**config.mk**
```make
export PLATFORM = asap7
export DESIGN_NAME = frame_generator
export DESIGN_NICKNAME = d
export VERILOG_FILES = /design/src/rtl/frame_generator.sv
export SDC_FILE = /design/constraint.sdc
export NUM_CORES = 1
export LEC_CHECK = 0
export ABC_AREA = 1
export BUFFER_PORTS_ARGS = -buffer_cell BUFx3_ASAP7_75t_R
export CORE_ASPECT_RATIO = 0.5
export CORE_UTILIZATION = 34
export CORNER = BC
export CTS_BUF_LIST = BUFx8_ASAP7_75t_R
export CTS_CLUSTER_SIZE = 12
export DETAILED_ROUTE_END_ITERATION = 10
export SYNTH_ARGS = -nofsm -noshare
export SYNTH_HDL_FRONTEND = slang
export SYNTH_SLANG_ARGS = --single-unit
```
**constraint.sdc**
```tcl
# times in ps, capacitances in fF
create_clock -name i_clk -period 485 [get_ports i_clk]
set_clock_uncertainty 20 [all_clocks]
set_input_delay 72.75 -clock i_clk [delete_from_list [all_inputs] [get_ports i_clk]]
set_output_delay 72.75 -clock i_clk [all_outputs]
set_load 0.5 [all_outputs]
```
**src/rtl/frame_generator.sv**
```systemverilog
// Sender-side frame generator: sequences rows/columns, inserts FAS/ARQ/MFAS/stuff overhead
// and pulls payload over ready/valid. Define FRAME_GEN_BIP8_EN to carry a BIP-8 in row 0 col 8.
module frame_generator #(
  parameter int DATA_W    = 8,
  parameter int ROWS      = 4,
  parameter int COLS      = 1041,
  parameter int OH_COLS   = 16,
  parameter int STUFF_COL = 1040
) (
  input  logic                    i_clk,
  input  logic                    i_rst_n,
  input  logic                    i_en,
  input  logic                    i_arq_en,
  input  logic [DATA_W-1:0]       i_pyld_data,
  input  logic                    i_pyld_valid,
  output logic                    o_pyld_rdy,
  output logic [DATA_W-1:0]       o_frame_data,
  output logic                    o_frame_data_valid,
  output logic                    o_frame_data_fas,
  output logic                    o_frame_eof,
  output logic [$clog2(ROWS)-1:0] o_row_cnt,
  output logic [$clog2(COLS)-1:0] o_col_cnt,
  output logic [7:0]              o_mfas,
  output logic                    o_underrun,
  output logic [15:0]             o_underrun_cnt
);

  localparam int RW = $clog2(ROWS);
  localparam int CW = $clog2(COLS);
  localparam logic [RW-1:0] ROW_LAST = RW'(ROWS - 1);
  localparam logic [CW-1:0] COL_LAST = CW'(COLS - 1);

  typedef enum logic [1:0] {IDLE, RUN, LAST} state_t;

  state_t            state, state_nxt;
  logic [RW-1:0]     row;
  logic [CW-1:0]     col;
  logic [7:0]        mfas;
  logic              arq_q;
  logic              active, at_start, at_end, is_pyld;
  logic [7:0]        oh_byte;
  logic [7:0]        bip_hold;
  logic [DATA_W-1:0] word;

  assign active     = (state != IDLE);
  assign at_start   = (row == '0) && (col == '0);
  assign at_end     = (row == ROW_LAST) && (col == COL_LAST);
  assign is_pyld    = (col >= CW'(OH_COLS)) && (col != CW'(STUFF_COL));
  assign o_pyld_rdy = active && is_pyld;

  always_ff @(posedge i_clk or negedge i_rst_n) begin
    if (!i_rst_n) state <= IDLE;
    else          state <= state_nxt;
  end

  // A stop seen on the final word of a frame lands in LAST, so the following frame still completes.
  always_comb begin
    state_nxt = state;
    case (state)
      IDLE:    if (i_en)   state_nxt = RUN;
      RUN:     if (!i_en)  state_nxt = LAST;
      LAST:    if (at_end) state_nxt = IDLE;
      default:             state_nxt = IDLE;
    endcase
  end

  always_ff @(posedge i_clk or negedge i_rst_n) begin
    if (!i_rst_n) begin
      row   <= '0;
      col   <= '0;
      mfas  <= '0;
      arq_q <= 1'b0;
    end else if (active) begin
      if (at_start) arq_q <= i_arq_en;
      if (col == COL_LAST) begin
        col <= '0;
        row <= (row == ROW_LAST) ? '0 : row + 1'b1;
      end else begin
        col <= col + 1'b1;
      end
      if (at_end) mfas <= mfas + 8'd1;
    end
  end

  always_comb begin
    oh_byte = 8'h00;
    if (row == '0) begin
      if (col < CW'(3))       oh_byte = 8'hF6;
      else if (col < CW'(6))  oh_byte = 8'h28;
      else if (col == CW'(6)) oh_byte = arq_q ? 8'hFF : 8'h00;
      else if (col == CW'(7)) oh_byte = mfas;
      else if (col == CW'(8)) oh_byte = bip_hold;
    end
    word = '0;
    if (is_pyld) begin
      if (i_pyld_valid) word = i_pyld_data;
    end else begin
      word[7:0] = oh_byte;
    end
  end

`ifdef FRAME_GEN_BIP8_EN
  // Accumulator and held result both clear while idle so a restarted stream begins with 0x00.
  logic [7:0] bip_acc;
  logic [7:0] bip_nxt;
  assign bip_nxt = bip_acc ^ (is_pyld ? word[7:0] : 8'h00);

  always_ff @(posedge i_clk or negedge i_rst_n) begin
    if (!i_rst_n) begin
      bip_acc  <= '0;
      bip_hold <= '0;
    end else if (!active) begin
      bip_acc  <= '0;
      bip_hold <= '0;
    end else if (at_end) begin
      bip_hold <= bip_nxt;
      bip_acc  <= '0;
    end else begin
      bip_acc  <= bip_nxt;
    end
  end
`else
  assign bip_hold = 8'h00;
`endif

  always_ff @(posedge i_clk or negedge i_rst_n) begin
    if (!i_rst_n) begin
      o_frame_data       <= '0;
      o_frame_data_valid <= 1'b0;
      o_frame_data_fas   <= 1'b0;
      o_frame_eof        <= 1'b0;
      o_row_cnt          <= '0;
      o_col_cnt          <= '0;
      o_mfas             <= '0;
      o_underrun         <= 1'b0;
      o_underrun_cnt     <= '0;
    end else begin
      o_frame_data_valid <= active;
      o_frame_data       <= active ? word : '0;
      o_frame_data_fas   <= active && at_start;
      o_frame_eof        <= active && at_end;
      o_row_cnt          <= active ? row : '0;
      o_col_cnt          <= active ? col : '0;
      if (active) o_mfas <= mfas;
      o_underrun         <= o_pyld_rdy && !i_pyld_valid;
      if (o_pyld_rdy && !i_pyld_valid && (o_underrun_cnt != 16'hFFFF))
        o_underrun_cnt <= o_underrun_cnt + 16'd1;
    end
  end

endmodule

```
==> run metrics <==
First DRT Iteration DRCs=54; post-layout net count=575; clock buffer count from CTS=9; Worst Setup End Kind=output pin; GRT Util Overall=5.73%; Critical Path Fanout Max=39; PD cells=11300 nW/um^2; clock share of power=around 23%; I/O Buffers=between 60 and 70; largest net degree at the start of global routing=74; Synth area leader=DFFASRHQNx1; grt ovf=0; CTS resizes=0; top cell type's share of synthesized area=46.1%; Via Count=between 3000 and 4000; Final Slew Violations=0; share of post-route cells with drive strength above 1=23.3%; area post-placement=69.3 sq um; P&R area growth vs syn=18.9%; TritonRoute pass-1 iters=4; clock sinks=between 70 and 80; VDD IR max=approximately 0.0025 V; Detailed Route WL=~1.0 mm; final setup violation count=0; reg2reg setup slack=roughly 150 ps; Die Area=237 sq um; initial core utilization=between 30% and 40%; Lkg Pwr=about 0.035 uW; Logic pwr share=~43%; H-tree levels=3; Seq. cell area=~28 sq um; post-route cell area=a little over 70 sq um; final RePlAce weighted congestion=between 0.5 and 0.6; setup bufs post-CTS=0; cell count after synthesis=between 400 and 500; CTS Buffer Depth=2; max-cap violations=0; Ant. Diodes=0; post-route clock period utilization=approximately 70%; CTS tree=done; NetSw=~340 uW; DRC viols=0; Max Fclk=between 2000 and 3000 MHz; async set-reset flop share out of synthesis=100%; top_reg_cell synth=DFFASRHQNx1; Clock Pin Slew Worst Setup and Hold Paths=approximately 15 ps; dpl ws=between 150 and 200 ps; DIE WIDTH=around 21 microns; status=complete, no violations; hold buffer count at cts=0; Hold/Removal Path Class=input pin to register; Crit path required time=around 390 ps; vias in the first global route=3635; YS warnings=1; Setup Total Neg Slack=0 ps; Distinct cells, synth=30; most common cell in the synthesized netlist=INVx1; dpl hpwl=793 microns; core area=between 150 and 200 sq um; Slew @ Worst Pin=178 ps; min Tclk post-route=roughly 350 ps; Yosys reg bits=73; Root Buffer=BUFx8; average size of a mapped cell=around 0.14 sq um; top cells by count, synth=INVx1, DFFASRHQNx1, NOR2x1; first-pass GRT wire length=~1.7 mm; wire length per cell=1.64 microns; final setup margin=roughly 140 ps; FP Rows=34; Post-Syn Area=about 60 sq um; crit start category=register; fillcell total=between 900 and 1000; antenna viol nets, final=0; via density per instance=between 5 and 6; Final Hold Viols=0; RSZ-0062 raised after global routing=false; Slew headroom=44.5%; sw frac=42.2%; worst setup path class=register to output pin; register share of total power=roughly 35%; DIE HEIGHT=roughly 11 microns; post-synthesis sequential area ratio=46.1%; Critical Path AT=255 ps; clock latency on the worst-skew pair=~43 ps; Int Pwr=~460 uW; top post-synthesis cells by area=DFFASRHQNx1, NOR2x1, NAND2x1; area taken by multi-input logic gates=around 27 sq um; Top-Level Pins=63
critical path, cell delays in order (launching register included):
cell and delay (ps):
DFFASRHQNx1 44, AND2x2 19, BUFx3 38, INVx1 55, AND2x2 26, BUFx3 12
final cells by class:
type	count	area share, %
repair buffers	63	7.72
clock inverters	6	0.755
well taps	68	2.78
tie cells	73	4.47
flip-flops and latches	73	38.7
clock buffers	9	2.20
multi-input cells	255	37.9
inverters	87	5.41
metrics by stage:
stage	total power (uW)	utilization, %	hold WS (ps)	instances
6_report	804	41.5	20.5	634
5_1_grt	839	41.5	18.2	634
4_1_cts	814	41.5	21.2	634
3_5_place_dp	629	40.3	22.2	619
3_3_place_gp	627	40.3	22.2	619
2_1_floorplan	557	-	20.7	502
cell usage in the layout, fill, tap and decap left out, types with 4 or more instances in the layout:
cell type,Yosys,routed
NAND3x1,13,13
BUFx8,0,9
NAND2x1,42,42
AND2x2,23,23
INVx1,83,83
DFFASRHQNx1,73,73
AOI21x1,14,14
NOR3x1,7,7
OAI21x1,22,22
AO21x1,15,15
TIEHIx1,1,73
AND3x1,11,11
OR4x1,5,5
XOR2x2,17,17
AND4x1,5,5
BUFx3,2,63
NOR2x1,66,66
INVx2,4,4
registers in the layout, indices dropped and copies added (netlist names):
signal              count
o_frame_eof             1
o_underrun_cnt         16
o_underrun              1
col                    11
mfas                    8
o_mfas                  8
row                     2
state                   2
o_col_cnt              11
arq_q                   1
o_row_cnt               2
o_frame_data_valid      1
o_frame_data_fas        1
o_frame_data            8
cell families (layout without fill, tap and decap cells):
kind of cell / count (synthesis) / count (layout) / share of synthesized area, %
AO/OA/AOI/OAI: 57 / 57 / 10.4
XOR/XNOR: 19 / 19 / 5.10
buffers and inverters: 101 / 165 / 8.74
other: 1 / 73 / 0.0728
flip-flops: 73 / 73 / 46.1
AND/OR/NAND/NOR: 179 / 179 / 29.6
path summary, 6_finish.rpt:
kind                                                      from                        endpoint  depth (start not counted)
worst min-delay path                                      i_en            state[0]$_DFFE_PN0P_                          2
worst max-delay path                      state[1]$_DFFE_PN0P_                      o_pyld_rdy                          5
max in group asynchronous                              i_rst_n   o_underrun_cnt[1]$_DFFE_PN0P_                          1
min in group asynchronous                              i_rst_n          o_col_cnt[7]$_DFF_PN0_                          1
worst max register to register            state[1]$_DFFE_PN0P_  o_underrun_cnt[13]$_DFFE_PN0P_                          7
worst min register to register  o_underrun_cnt[14]$_DFFE_PN0P_  o_underrun_cnt[14]$_DFFE_PN0P_                          1
power by group through the flow:
stage / Combinational [uW] / Sequential, uW / Clock (uW)
floorplan: 292 / 265 / 0
global placement: 345 / 282 / 0
detailed placement: 346 / 283 / 0
CTS: 347 / 279 / 188
global route: 363 / 282 / 194
finish: 342 / 278 / 184
metal layers:
layer	routed length, microns	vias to the layer above	global-route usage [%]
M4	54	54	1.83
M7	0	-	0
M1	-	1494	-
M2	447	2029	13.4
M5	40	0	1.77
M3	497	121	11.0
M6	0	0	0
Note: power is estimated with default switching activity, not from simulation.
